### src/rtl/histogram_pkg.sv
// rtl/histogram_pkg.sv - shared widths, FSM states and saturating add for the histogram accumulator
package histogram_pkg;

  localparam int DEF_BIN_W = 10;
  localparam int DEF_CNT_W = 32;

  typedef enum logic [2:0] {
    INIT,
    ACCUM,
    FL_RD,
    FL_WR,
    RO_RD,
    RO_CAP,
    RO_OUT
  } hist_state_t;

  // Adds two w-bit counts (w <= 32) and clamps at 2^w-1; the 64-bit operands keep the carry.
  function automatic logic [63:0] sat_add(input logic [63:0] a, input logic [63:0] b, input int w);
    logic [63:0] sum;
    logic [63:0] max;
    sum = a + b;
    max = (64'd1 << w) - 64'd1;
    return (sum > max) ? max : sum;
  endfunction

endpackage

### src/rtl/hist_run_coalescer.sv
// rtl/hist_run_coalescer.sv - run-length coalescing of identical consecutive pixels
module hist_run_coalescer
  import histogram_pkg::*;
#(
  parameter int BIN_W = DEF_BIN_W,
  parameter int CNT_W = DEF_CNT_W
) (
  input  logic             clk,
  input  logic             reset,
  input  logic             i_accept,
  input  logic [BIN_W-1:0] i_pixel,
  input  logic             i_flush_wr,
  output logic             o_run_valid,
  output logic [BIN_W-1:0] o_run_bin,
  output logic [CNT_W-1:0] o_run_cnt,
  output logic             o_pend_valid,
  output logic             o_flush_req
);

  logic             r_run_valid;
  logic [BIN_W-1:0] r_run_bin;
  logic [CNT_W-1:0] r_run_cnt;
  logic             r_pend_valid;
  logic [BIN_W-1:0] r_pend_bin;
  logic             w_cnt_max;

  assign w_cnt_max    = (r_run_cnt == {CNT_W{1'b1}});
  // A new pixel ends the current run if it differs or the run count cannot grow further.
  assign o_flush_req  = i_accept && r_run_valid && ((i_pixel != r_run_bin) || w_cnt_max);
  assign o_run_valid  = r_run_valid;
  assign o_run_bin    = r_run_bin;
  assign o_run_cnt    = r_run_cnt;
  assign o_pend_valid = r_pend_valid;

  // Track the open run; a flush write promotes the pending pixel to a fresh run of one.
  always_ff @(posedge clk or posedge reset) begin
    if (reset) begin
      r_run_valid  <= 1'b0;
      r_run_bin    <= '0;
      r_run_cnt    <= '0;
      r_pend_valid <= 1'b0;
      r_pend_bin   <= '0;
    end else if (i_flush_wr) begin
      if (r_pend_valid) begin
        r_run_bin    <= r_pend_bin;
        r_run_cnt    <= CNT_W'(1);
        r_pend_valid <= 1'b0;
      end else begin
        r_run_valid <= 1'b0;
      end
    end else if (i_accept) begin
      if (!r_run_valid) begin
        r_run_valid <= 1'b1;
        r_run_bin   <= i_pixel;
        r_run_cnt   <= CNT_W'(1);
      end else if (o_flush_req) begin
        r_pend_bin   <= i_pixel;
        r_pend_valid <= 1'b1;
      end else begin
        r_run_cnt <= r_run_cnt + CNT_W'(1);
      end
    end
  end

endmodule

### src/rtl/histogram_accumulator.sv
// rtl/histogram_accumulator.sv - histogram RAM read-modify-write controller; HIST_PIXCOUNT_EN adds pixel_count_o
module histogram_accumulator
  import histogram_pkg::*;
#(
  parameter int BIN_W = DEF_BIN_W,
  parameter int CNT_W = DEF_CNT_W
) (
  input  logic             clk,
  input  logic             reset,
  input  logic             pixel_valid_i,
  input  logic [BIN_W-1:0] pixel_i,
  output logic             pixel_ready_o,
  input  logic             frame_end_i,
  output logic             hist_valid_o,
  input  logic             hist_ready_i,
  output logic [BIN_W-1:0] hist_bin_o,
  output logic [CNT_W-1:0] hist_data_o,
  output logic             frame_done_o,
  output logic             init_done_o,
  output logic [BIN_W-1:0] ram_addr_o,
  output logic             ram_we_o,
  output logic [CNT_W-1:0] ram_data_o,
  input  logic [CNT_W-1:0] ram_q_i
`ifdef HIST_PIXCOUNT_EN
  ,
  output logic [31:0]      pixel_count_o
`endif
);

  hist_state_t      r_state;
  logic [BIN_W-1:0] r_bin;
  logic             r_fe;
  logic             r_init_done;
  logic             r_hist_valid;
  logic [BIN_W-1:0] r_hist_bin;
  logic [CNT_W-1:0] r_hist_data;
  logic             r_frame_done;

  logic             w_accept;
  logic             w_run_valid;
  logic [BIN_W-1:0] w_run_bin;
  logic [CNT_W-1:0] w_run_cnt;
  logic             w_pend_valid;
  logic             w_flush_req;
  logic             w_bin_last;
  logic [CNT_W-1:0] w_sat_sum;
  logic [BIN_W-1:0] w_ram_addr;
  logic             w_ram_we;
  logic [CNT_W-1:0] w_ram_data;

  assign w_accept   = (r_state == ACCUM) && pixel_valid_i;
  assign w_bin_last = (r_bin == {BIN_W{1'b1}});
  assign w_sat_sum  = CNT_W'(sat_add(64'(ram_q_i), 64'(w_run_cnt), CNT_W));

  hist_run_coalescer #(
    .BIN_W(BIN_W),
    .CNT_W(CNT_W)
  ) u_coalescer (
    .clk         (clk),
    .reset       (reset),
    .i_accept    (w_accept),
    .i_pixel     (pixel_i),
    .i_flush_wr  (r_state == FL_WR),
    .o_run_valid (w_run_valid),
    .o_run_bin   (w_run_bin),
    .o_run_cnt   (w_run_cnt),
    .o_pend_valid(w_pend_valid),
    .o_flush_req (w_flush_req)
  );

  // Main sequencer: clear RAM, accumulate runs, then read out and clear every bin.
  always_ff @(posedge clk or posedge reset) begin
    if (reset) begin
      r_state      <= INIT;
      r_bin        <= '0;
      r_fe         <= 1'b0;
      r_init_done  <= 1'b0;
      r_hist_valid <= 1'b0;
      r_hist_bin   <= '0;
      r_hist_data  <= '0;
      r_frame_done <= 1'b0;
    end else begin
      r_frame_done <= 1'b0;
      case (r_state)
        INIT: begin
          r_bin <= r_bin + BIN_W'(1);
          if (w_bin_last) begin
            r_state     <= ACCUM;
            r_init_done <= 1'b1;
          end
        end
        ACCUM: begin
          if (frame_end_i) begin
            r_fe    <= 1'b1;
            r_bin   <= '0;
            r_state <= (w_run_valid || w_accept) ? FL_RD : RO_RD;
          end else if (w_flush_req) begin
            r_state <= FL_RD;
          end
        end
        FL_RD: r_state <= FL_WR;
        FL_WR: begin
          // A run promoted from the pending slot at frame end still has to be flushed.
          if (r_fe && w_pend_valid) r_state <= FL_RD;
          else if (r_fe)            r_state <= RO_RD;
          else                      r_state <= ACCUM;
        end
        RO_RD: r_state <= RO_CAP;
        RO_CAP: begin
          r_hist_data  <= ram_q_i;
          r_hist_bin   <= r_bin;
          r_hist_valid <= 1'b1;
          r_state      <= RO_OUT;
        end
        RO_OUT: begin
          if (hist_ready_i) begin
            r_hist_valid <= 1'b0;
            r_bin        <= r_bin + BIN_W'(1);
            if (w_bin_last) begin
              r_frame_done <= 1'b1;
              r_fe         <= 1'b0;
              r_state      <= ACCUM;
            end else begin
              r_state <= RO_RD;
            end
          end
        end
        default: r_state <= INIT;
      endcase
    end
  end

  // RAM port mux: one access per cycle, a write only where a value must be stored.
  always_comb begin
    w_ram_addr = w_run_bin;
    w_ram_we   = 1'b0;
    w_ram_data = '0;
    case (r_state)
      INIT: begin
        w_ram_addr = r_bin;
        w_ram_we   = 1'b1;
      end
      FL_WR: begin
        w_ram_we   = 1'b1;
        w_ram_data = w_sat_sum;
      end
      RO_RD, RO_CAP: w_ram_addr = r_bin;
      RO_OUT: begin
        w_ram_addr = r_bin;
        w_ram_we   = r_hist_valid && hist_ready_i;
      end
      default: w_ram_addr = w_run_bin;
    endcase
  end

  assign ram_addr_o    = w_ram_addr;
  assign ram_we_o      = w_ram_we & ~reset;
  assign ram_data_o    = w_ram_data;
  assign pixel_ready_o = (r_state == ACCUM);
  assign hist_valid_o  = r_hist_valid;
  assign hist_bin_o    = r_hist_bin;
  assign hist_data_o   = r_hist_data;
  assign frame_done_o  = r_frame_done;
  assign init_done_o   = r_init_done;

`ifdef HIST_PIXCOUNT_EN
  logic [31:0] r_pix_cnt;
  logic [31:0] r_pix_latch;
  logic [31:0] w_pix_next;

  assign w_pix_next = w_accept ? 32'(sat_add(64'(r_pix_cnt), 64'd1, 32)) : r_pix_cnt;

  // Count accepted pixels; frame end snapshots the count including a same-cycle pixel.
  always_ff @(posedge clk or posedge reset) begin
    if (reset) begin
      r_pix_cnt   <= '0;
      r_pix_latch <= '0;
    end else if ((r_state == ACCUM) && frame_end_i) begin
      r_pix_latch <= w_pix_next;
      r_pix_cnt   <= '0;
    end else begin
      r_pix_cnt <= w_pix_next;
    end
  end

  assign pixel_count_o = r_pix_latch;
`endif

endmodule

### config.mk
export PLATFORM = ihp-sg13g2
export DESIGN_NAME = histogram_accumulator
export DESIGN_NICKNAME = d
export VERILOG_FILES = /design/src/rtl/histogram_pkg.sv /design/src/rtl/hist_run_coalescer.sv /design/src/rtl/histogram_accumulator.sv
export SDC_FILE = /design/constraint.sdc
export NUM_CORES = 1
export LEC_CHECK = 0
export BUFFER_PORTS_ARGS = -buffer_cell sg13g2_buf_1
export CORE_UTILIZATION = 47
export CTS_BUF_LIST = sg13g2_buf_2 sg13g2_buf_4 sg13g2_buf_8
export CTS_CLUSTER_SIZE = 7
export DETAILED_ROUTE_END_ITERATION = 8
export PLACE_DENSITY = 0.69
export SLEW_MARGIN = 20
export SYNTH_ARGS = -nofsm -noshare
export SYNTH_HDL_FRONTEND = slang
export SYNTH_SLANG_ARGS = --single-unit
### constraint.sdc
create_clock -name clk -period 6.8 [get_ports clk]
set_input_delay 0.68 -clock clk [delete_from_list [all_inputs] [get_ports clk]]
set_output_delay 0.68 -clock clk [all_outputs]
set_load 0.03 [all_outputs]
==> reports/results.txt, run 1 <==
Outcome = finished, violations left
Violated checks = fanout limit
Max-fanout violation count = 1
PwrDens = 113 nW/um^2
Fin crit share = 58.9%
Worst-case clock buffer depth = 3
Psw = 289 uW
Final nets = 1099
# rows = 45
Crit start category = input port
Well Taps = 0
CTS clk-pin slew, worst paths = 0.02 ns
Total CTS buffers = 49
ANT nets after route = 0
Routed WL = 27200 um
Die width = 208 um
YS warnings = 1
Fin. Hold Viols = 0
Cell accounting for the most synthesized area = dfrbpq_1
Clk sink count = 113
Most area-consuming cells after synthesis = dfrbpq_1 40%, mux2_1 8.2%, o21ai_1 6.3%, a21oi_1 5.8%, buf_8 5.4%
Post-synthesis sequential area ratio = 39.6%
Initial antenna violation count = 0
TritonCTS clock tree = done
I/O Pins = 136
Critical Path AT = 3.33 ns
CP Data Required Time = 6.12 ns
GRT Util Overall = 8.54%
Post-CTS setup repair buffer count = 0
Vias in the first global route = 6755
Worst-Margin Slew = 0.587 ns
Combinational Power Share = 3.2%
Post_cts resized = 0
DR WL/cell = 25.5 um
Ant diodes = 0
Vias per cell = 6.08
Crit-path max FO = 8
VDD IR-drop max = 1520 uV
First-pass GRT wire length = 43300 um
RSZ-0062 raised after global routing = no
Post-Syn Area = 14000 um^2
Synth Instances = 893
Die area = 43100 um^2
Area Growth Syn to Fin = 9.86%
Clock latency on the worst-skew pair = 0.30 ns
Tmin final = 4.01 ns
Clock Power Share = 45.3%
Worst Skew = 0.00577 ns
Avg Cell Area, Syn = 15.7 um^2
CP Capture Type = output port
HP Class = flop to flop
P_leak = 942 nW
FMAX = 250 MHz
DR pass1 iterations = 4
Ys flop type = dfrbpq_1
CTS Hold Buffers Added = 0
Initial DRC Count = 343
Total number of vias = 6480
Slew HR = 76.6%
Largest net degree at the start of global routing = 17
Internal power = 1.44 mW
Starting Density = 47.9%
Die Height = 208 um
# DRC = 0
Sw frac = 16.7%
CTS Root Cell = buf_8
Setup TNS = 0 ns
Number of H-tree levels = 5
Yosys top cell area share = 39.6%
Fin Hold WS = 0.290 ns
Final setup viols = 0
Gr ovfl total = 0
Share of layout cells above drive strength 1 = 5.92%
Sequential power share = 51.5%
Max cap viols = 0
Syn_nets = 940
Core Area = 29200 um^2
Seq cells post-synth = 113
Slew Viols, Final = 0
Hpwl dp = 21100 um
Yosys cell types = 37
Final GP Congestion = 0.520
PortBufs = 135
Setup CP Type = input port to output port
==> final cells by class <==
| class | instances | area (um^2) |
|---|---|---|
| multi-input combinational | 654 | 6950 |
| fill | 1692 | 13900 |
| sequential | 113 | 5540 |
| clock inverter | 15 | 81.6 |
| inverter | 30 | 163 |
| clock buffer | 49 | 1160 |
| timing repair buffer | 204 | 1480 |
==> cell families (layout without fill, tap and decap cells) <==
group                  count (synthesis)  count (layout)  synth area share [%]
XOR/XNOR                              76              76                  7.89
AO/OA/AOI/OAI                        229             229                  16.0
buffers and inverters                126             298                  10.7
flip-flops                           113             113                  39.6
AND/OR/NAND/NOR                      286             286                  17.7
multiplexers                          63              63                  8.17
==> flip-flops by register name, indices dropped and copies added, names as in the netlist, 3 cells and up <==
name,cells
r_state,3
r_bin,10
u_coalescer.o_run_bin,10
hist_data_o,32
hist_bin_o,10
u_coalescer.o_run_cnt,32
u_coalescer.r_pend_bin,10
==> worst max-delay path, stage by stage <==
cell and delay (ns):
buf_1 0.09, nand2_2 0.08, o21ai_1 0.16, nand3_1 0.14
a221oi_1 0.50, a221oi_1 0.24, a221oi_1 0.18, or2_1 0.15
a21o_1 0.17, a22oi_1 0.09, or3_1 0.25, buf_1 0.17
buf_1 0.16, a21oi_1 0.09, buf_1 0.17
==> cell usage in the layout, fill, tap and decap left out, types with 4 or more instances in the layout <==
cell      count
a22oi_1      15
nor2_1       84
o21ai_1      97
nand2_1      71
buf_1       204
xor2_1       33
a21o_1       10
nor3_1       17
and2_1       32
nand3_1      19
nor4_1        5
nand2b_1      4
nor2b_1       5
dfrbpq_1    113
inv_1        45
a21oi_1      90
xnor2_1      43
nand4_1      10
buf_8        49
and3_1       10
a221oi_1     14
mux2_1       63
or2_1         9
==> power groups by stage <==
| stage | combinational [mW] | clock (mW) | sequential, mW |
|---|---|---|---|
| finish | 0.0556 | 0.785 | 0.892 |
| global route | 0.0622 | 0.830 | 0.892 |
| CTS | 0.0561 | 0.794 | 0.892 |
| detailed placement | 0.0557 | 0 | 0.899 |
| global placement | 0.0550 | 0 | 0.899 |
| floorplan | 0.0380 | 0 | 0.903 |
==> synth_stat cells (19+ instances only) <==
| cell type | number |
|---|---|
| dfrbpq_1 | 113 |
| o21ai_1 | 97 |
| a21oi_1 | 90 |
| nor2_1 | 84 |
| nand2_1 | 71 |
| mux2_1 | 63 |
| buf_1 | 47 |
| xnor2_1 | 43 |
| xor2_1 | 33 |
| and2_1 | 32 |
| buf_8 | 32 |
| inv_1 | 30 |
| nand3_1 | 19 |
==> per-stage QoR <==
| step | utilization, % | setup WS [ns] | instance area [um^2] | cells | total power, mW |
|---|---|---|---|---|---|
| floorplan | - | 3.59 | 14000 | 893 | 0.941 |
| global placement | 48.3 | 2.79 | 14100 | 1001 | 0.954 |
| CTS | 52.6 | 2.64 | 15400 | 1065 | 1.74 |
| finish | 52.6 | 2.79 | 15400 | 1065 | 1.73 |
| global route | 52.6 | 2.43 | 15400 | 1065 | 1.78 |
| detailed placement | 48.3 | 2.64 | 14100 | 1001 | 0.955 |
==> path summary, 6_finish.rpt <==
check | slack (ns) | cells after the start | startpoint | to
setup / recovery | 2.79 | 15 | ram_q_i[0] | ram_data_o[5]
hold / removal | 0.29 | 2 | init_done_o$_DFFE_PP0P_ | init_done_o$_DFFE_PP0P_
setup reg to reg | 3.94 | 13 | u_coalescer.o_run_cnt[0]$_DFFE_PP0P_ | u_coalescer.o_run_cnt[26]$_DFFE_PP0P_
hold reg to reg | 0.29 | 2 | init_done_o$_DFFE_PP0P_ | init_done_o$_DFFE_PP0P_
max in group asynchronous | 4.84 | 7 | reset | hist_data_o[0]$_DFFE_PP0P_
min in group asynchronous | 0.74 | 2 | reset | hist_valid_o$_DFFE_PP0P_
==> routing by layer <==
metal | global-route usage, % | routed length (um) | vias up | share of wire [%]
Metal2 | 20.9 | 14600 | 2916 | 54
Metal3 | 13.8 | 12100 | 98 | 44
Metal1 | - | - | 3466 | -
Metal5 | 0 | 0 | - | 0
Metal4 | 0.124 | 538 | 0 | 2.0
Power figures use the tool's default switching activity.
==> inputs of run 2 (changes only) <==
Settings changed: PLACE_DENSITY 0.69 to 0.71.
Clock period 6.8 ns to 3.23 ns, I/O delays scaled along.
==> run 2 against run 1 <==
Against the previous run:
- setup slack worse by 2.5 ns
- largest power group unchanged
- via count up 0.34%
- design area up 0.44%
- count of clock-buffer cells in the layout unchanged
- sequential share of layout area down 0.14 points
- final cell count up 0.47%
- register-to-register slack worse by 3.3 ns
- the flow still finishes with violations (fanout limit)
==> reports/results.txt, run 2 (synthesis gave the netlist of run 1 again) <==
Starting Density = 47.9%
# rows = 45
Tot Pwr = 3.64 mW
Final GP Congestion = 0.529
Die area = 43100 um^2
Crit-path max FO = 8
Max cap viols = 0
Die width = 208 um
Critical path buffers and inverters = 3
FF-to-FF Start = u_coalescer.o_run_cnt[0]$_DFFE_PP0P_
Vias in the first global route = 6719
Metal3 Wirelength = 11800 um
Place WS = 0.229 ns
ANT nets after route = 0
RSZ-0062 raised after global routing = no
R2R Setup Slk = 0.63 ns
CP Capture Type = output port
Slew Viols, Final = 0
Final setup viols = 0
P_leak = 940 nW
Outcome = finished, violations left
TritonCTS clock tree = done
Fin Hold WS = 0.234 ns
Fin crit share = 92.5%
Setup CP Type = flop to output port
Initial DRC Count = 336
CTS clk-pin slew, worst paths = 0.03 ns
GRT Util Overall = 8.54%
I/O Pins = 136
PortBufs = 135
Final Util = 52.8%
Well Taps = 0
Vias per cell = 6.08
Worst R2R Path Depth = 12
Critical path's top delay family = simple AND/OR/NAND/NOR gates
CTS Hold Buffers Added = 0
Hold EP = u_coalescer.o_run_valid$_DFFE_PP0P_
Slew HR = 81.3%
Largest net degree at the start of global routing = 17
Cells along the critical path = xnor2_1, or3_1, o21ai_1, and3_1, a221oi_1, a221oi_1, or2_1, a21o_1, a22oi_1, or3_2, buf_4, buf_1, a21oi_1, buf_1
Share of layout cells above drive strength 1 = 6.92%
Core Area = 29200 um^2
Setup TNS = 0 ns
Gr ovfl total = 0
Commonest non-fill, non-tap cell in the layout = buf_1
Metal4 WL = 615 um
CTS Root Cell = buf_8
Critical Path AT = 2.66 ns
DR WL/cell = 25.6 um
Metal2 wire length = 15000 um
Clock latency on the worst-skew pair = 0.30 ns
Tmin final = 2.99 ns
Commonest cells after routing, fill and taps aside = 200 x buf_1, 112 x dfrbpq_1, 97 x o21ai_1, 90 x a21oi_1, 84 x nor2_1
Initial antenna violation count = 0
Worst-case clock buffer depth = 3
Die Height = 208 um
Clk sink count = 113
Crit start category = flop
Total CTS buffers = 49
Max-fanout violation count = 1
Final nets = 1104
Setup ws final = 0.244 ns
CP max stage delay = 0.27 ns
Fill cell total of the finished layout = 1680
CP max-delay cell = dfrbpq_1
Worst-Margin Slew = 0.468 ns
Worst Skew = 0.00764 ns
Hpwl dp = 21300 um
Fin. Hold Viols = 0
PwrDens = 236 nW/um^2
Ant diodes = 0
Area Growth Syn to Fin = 10.3%
Number of H-tree levels = 5
Violated checks = fanout limit
Routed WL = 27400 um
FMAX = 335 MHz
CP Data Required Time = 2.91 ns
Hold Path Stages = 3
Total number of vias = 6502
VDD IR-drop max = 3190 uV
HP Class = input port to flop
# DRC = 0
Worst R2R End = u_coalescer.o_run_cnt[13]$_DFFE_PP0P_
Hold_sp = pixel_valid_i
First-pass GRT wire length = 43000 um
DR pass1 iterations = 4
## run 2: changes by cell type in the layout (fill, tap and decap cells not counted)
cell      delta
dfrbpq_2     +1
or3_2        +1
buf_4        +2
buf_2        +7
dfrbpq_1     -1
buf_1        -4
or3_1        -1
## run 2: area by class of cell
type | instances | area, um^2 | area share (%)
multi-input combinational | 654 | 6950 | 45.0
inverter | 30 | 163 | 1.06
timing repair buffer | 209 | 1540 | 10.0
clock buffer | 49 | 1160 | 7.49
clock inverter | 15 | 81.6 | 0.529
sequential | 113 | 5540 | 35.9
## run 2: per-stage QoR
step / std cells / instance area, um^2
floorplan: 893 / 14000
global placement: 1005 / 14200
detailed placement: 1005 / 14200
CTS: 1069 / 15400
global route: 1070 / 15400
finish: 1070 / 15400
## run 2: report_power, final
group	internal, mW	switching (mW)
clock network	1.12	0.516
registers	1.88	0
logic	0.0418	0.0794
total	3.04	0.596
## run 2: worst min-delay path: cells and delay by family
kind / cells / cell delay [ns]
and+or+nand+nor: 2 / 0.08
buffers and inverters: 1 / 0.09
## run 2: what timing repair did
action                                  CTS  global route
resized for setup                         0             7
setup buffers                             0             1
endpoints found under the setup margin    0            26
## run 2: how the worst max path moves through the flow
| stage | cells after the start | startpoint | to | slack (ns) |
|---|---|---|---|---|
| after floorplan | 17 | ram_q_i[17] | ram_data_o[19] | 0.73 |
| after global placement | 15 | ram_q_i[0] | ram_data_o[19] | 0.30 |
| after detailed placement | 15 | ram_q_i[1] | ram_data_o[20] | 0.23 |
| after CTS | 14 | u_coalescer.o_run_cnt[1]$_DFFE_PP0P_ | ram_data_o[20] | 0.05 |
| after global routing | 14 | u_coalescer.o_run_cnt[9]$_DFFE_PP0P_ | ram_data_o[17] | 0.02 |
| final | 14 | u_coalescer.o_run_cnt[9]$_DFFE_PP0P_ | ram_data_o[17] | 0.24 |
## run 2: layer usage
| metal | vias up | GRT usage [%] | share of wire [%] |
|---|---|---|---|
| Metal5 | - | 0 | 0 |
| Metal4 | 0 | 0 | 2.2 |
| Metal3 | 119 | 13.2 | 43 |
| Metal2 | 2912 | 21.8 | 55 |
| Metal1 | 3471 | - | - |
==> inputs of run 3 (changes only) <==
Settings changed: SYNTH_HIERARCHICAL from default to 1.
==> run 3 against run 2 <==
Against the previous run:
- critical path depth increased by 1
- global-route usage increased by 0.43 points
- the run still ends with fanout limit unresolved
- core utilization increased by 2.4 points
- clock skew decreased by 0.0022 ns
- die area decreased by 0.15%
- setup slack improved by 0.083 ns
- final cell count increased by 5.1%
- critical endpoint is now ram_data_o[5]
- area after synthesis decreased by 0.18%
==> reports/results.txt, run 3 <==
PortBufs = 135
Critical Path AT = 2.58 ns
Gr ovfl total = 0
TritonCTS clock tree = done
Largest family of logic cells by synthesized area = simple AND/OR/NAND/NOR gates
Cell accounting for the most synthesized area = dfrbpq_1
# DRC = 0
Largest net degree at the start of global routing = 17
Syn_nets = 945
Initial DRC Count = 348
Slew HR = 83.5%
Place WS = 0.215 ns
Final nets = 1159
Well Taps = 0
Sequential cell area = 5540 um^2
ANT nets after route = 0
Max-fanout violation count = 1
Setup CP Type = flop to output port
YS warnings = 4
Final Non-Filler Cells = 1125
P_leak = 902 nW
VDD IR-drop max = 4530 uV
CP Capture Type = output port
Crit start category = flop
Placed cells = 1056
FMAX = 344 MHz
Post-DP Area = 14900 um^2
Hold Path Stages = 2
DR pass1 iterations = 4
Starting Density = 47.8%
Tot Pwr = 5.89 mW
Mux share of post-synthesis cell area = 8.19%
HP Class = input port to flop
Tmin final = 2.90 ns
PwrDens = 365 nW/um^2
Core Area = 29200 um^2
Post-synth top cells = 113 x dfrbpq_1, 107 x o21ai_1, 75 x nor2_1, 66 x a21oi_1, 63 x mux2_1
Commonest cells after routing, fill and taps aside = 219 x buf_1, 112 x dfrbpq_1, 107 x o21ai_1, 75 x nor2_1, 66 x a21oi_1
FF-to-FF Start = r_state[0]$_DFFE_PP0P_
R2R Setup Slk = 0.85 ns
Simple-Gate Fraction of Synth Area = 20.5%
Hold_sp = ram_q_i[8]
Area of the multi-input gates = 7500 um^2
Final GP Congestion = 0.537
Routed WL = 28600 um
DR WL/cell = 25.5 um
Worst R2R End = u_coalescer/o_run_cnt[18]$_DFFE_PP0P_
Ant diodes = 0
First-pass GRT wire length = 45400 um
CTS clk-pin slew, worst paths = 0.02 ns
CTS Root Cell = buf_8
Compound-Gate Fraction of Synth Area = 17.8%
Seq cells post-synth = 113
Share of layout cells above drive strength 1 = 8.98%
CP Data Required Time = 2.91 ns
Vias in the first global route = 7009
Worst-case clock buffer depth = 3
Worst R2R Path Depth = 10
Hold EP = hist_data_o[8]$_DFFE_PP0P_
Worst Skew = 0.00547 ns
Ys flop type = dfrbpq_1
Initial antenna violation count = 0
GRT Util Overall = 8.97%
Die Height = 207 um
Commonest non-fill, non-tap cell in the layout = buf_1
Fill cell total of the finished layout = 1674
Worst-Margin Slew = 0.414 ns
Finished Cell Area = 16100 um^2
CTS Hold Buffers Added = 0
Fin Hold WS = 0.255 ns
Vias per cell = 6.10
Post-Syn Area = 14000 um^2
RSZ-0062 raised after global routing = no
Setup ws final = 0.327 ns
Slew Viols, Final = 0
# rows = 45
Total CTS buffers = 49
Number of H-tree levels = 5
Avg Cell Area, Syn = 15.5 um^2
Final setup viols = 0
Setup TNS = 0 ns
XOR/XNOR Fraction of Synth Area = 7.28%
Cell with the most instances after synthesis = dfrbpq_1
Synth Instances = 898
Area Growth Syn to Fin = 15.6%
Fin. Hold Viols = 0
Fin crit share = 89.9%
Most area-consuming cells after synthesis = dfrbpq_1 40%, mux2_1 8.2%, o21ai_1 7.0%, a21oi_1 4.3%, xor2_1 4.3%
Crit-path max FO = 7
Violated checks = fanout limit
Clk sink count = 113
Die area = 43000 um^2
Max cap viols = 0
Outcome = finished, violations left
Clock latency on the worst-skew pair = 0.30 ns
Post-synthesis sequential area ratio = 39.6%
Final Util = 55.2%
I/O Pins = 136
Die width = 207 um
Hpwl dp = 22400 um
Yosys top cell area share = 39.6%
Yosys cell types = 35
Total number of vias = 6857
run 3: changes by cell type in the layout (fill, tap and decap cells not counted), moves of 7 or more:
cell	before	now
a22oi_1	15	8
o21ai_1	97	107
nor2b_1	5	20
nand3_1	19	27
nor2_1	84	75
nand2_1	71	61
a21oi_1	90	66
xor2_1	33	41
xnor2_1	43	29
a21oi_2	3	33
and2_1	32	22
buf_1	200	219
nand2b_1	4	15
run 3: worst max-delay path by stage:
stage | startpoint | to | depth (start not counted)
2_1_floorplan | ram_q_i[8] | ram_data_o[0] | 14
3_3_place_gp | ram_q_i[8] | ram_data_o[15] | 16
3_5_place_dp | ram_q_i[7] | ram_data_o[16] | 16
4_1_cts | u_coalescer/o_run_cnt[8]$_DFFE_PP0P_ | ram_data_o[16] | 15
5_1_grt | u_coalescer/o_run_cnt[0]$_DFFE_PP0P_ | ram_data_o[15] | 16
6_report | u_coalescer/o_run_cnt[0]$_DFFE_PP0P_ | ram_data_o[5] | 15
run 3: area by class of cell:
cell class / instances / share of cell area, %
Clock buffer: 49 / 7.16
Clock inverter: 15 / 0.506
Inverter: 33 / 1.11
Multi-Input combinational cell: 689 / 46.5
Sequential cell: 113 / 34.3
Timing Repair Buffer: 226 / 10.5
run 3: logic make-up (layout without fill, tap and decap cells):
group / Yosys count / after routing
flip-flops: 113 / 113
AND/OR/NAND/NOR: 316 / 316
XOR/XNOR: 70 / 70
multiplexers: 63 / 63
AO/OA/AOI/OAI: 240 / 240
buffers and inverters: 96 / 323
run 3: layer usage:
layer / track usage, % / wire (um) / vias to the layer above
Metal5: 0 / 17 / -
Metal1: - / - / 3658
Metal2: 22.1 / 15400 / 3099
Metal4: 0.0414 / 348 / 5
Metal3: 14.5 / 12800 / 95
run 3: repair_timing:
| action | 4_1_cts | 5_1_grt |
|---|---|---|
| setup buffers | 0 | 5 |
| resized for setup | 0 | 2 |
| setup endpoints to repair | 0 | 31 |
run 3: where the power goes:
part | internal, mW | switching [mW] | total, mW
Sequential | 2.45 | 0.175 | 2.62
Combinational | 0.634 | 0.991 | 1.63
Clock | 1.12 | 0.525 | 1.65
run 3: worst max-delay path, cell delays in order (launching register included):
cell and delay (ns):
dfrbpq_1 0.24, a22oi_1 0.12, o21ai_1 0.16, nand3b_1 0.26, a21oi_2 0.11, or3_1 0.15
a21o_2 0.14, o21ai_1 0.10, nor4_1 0.19, o21ai_1 0.13, nand3_1 0.06, nand3_1 0.08
buf_4 0.11, buf_2 0.16, a21oi_2 0.09, buf_1 0.18
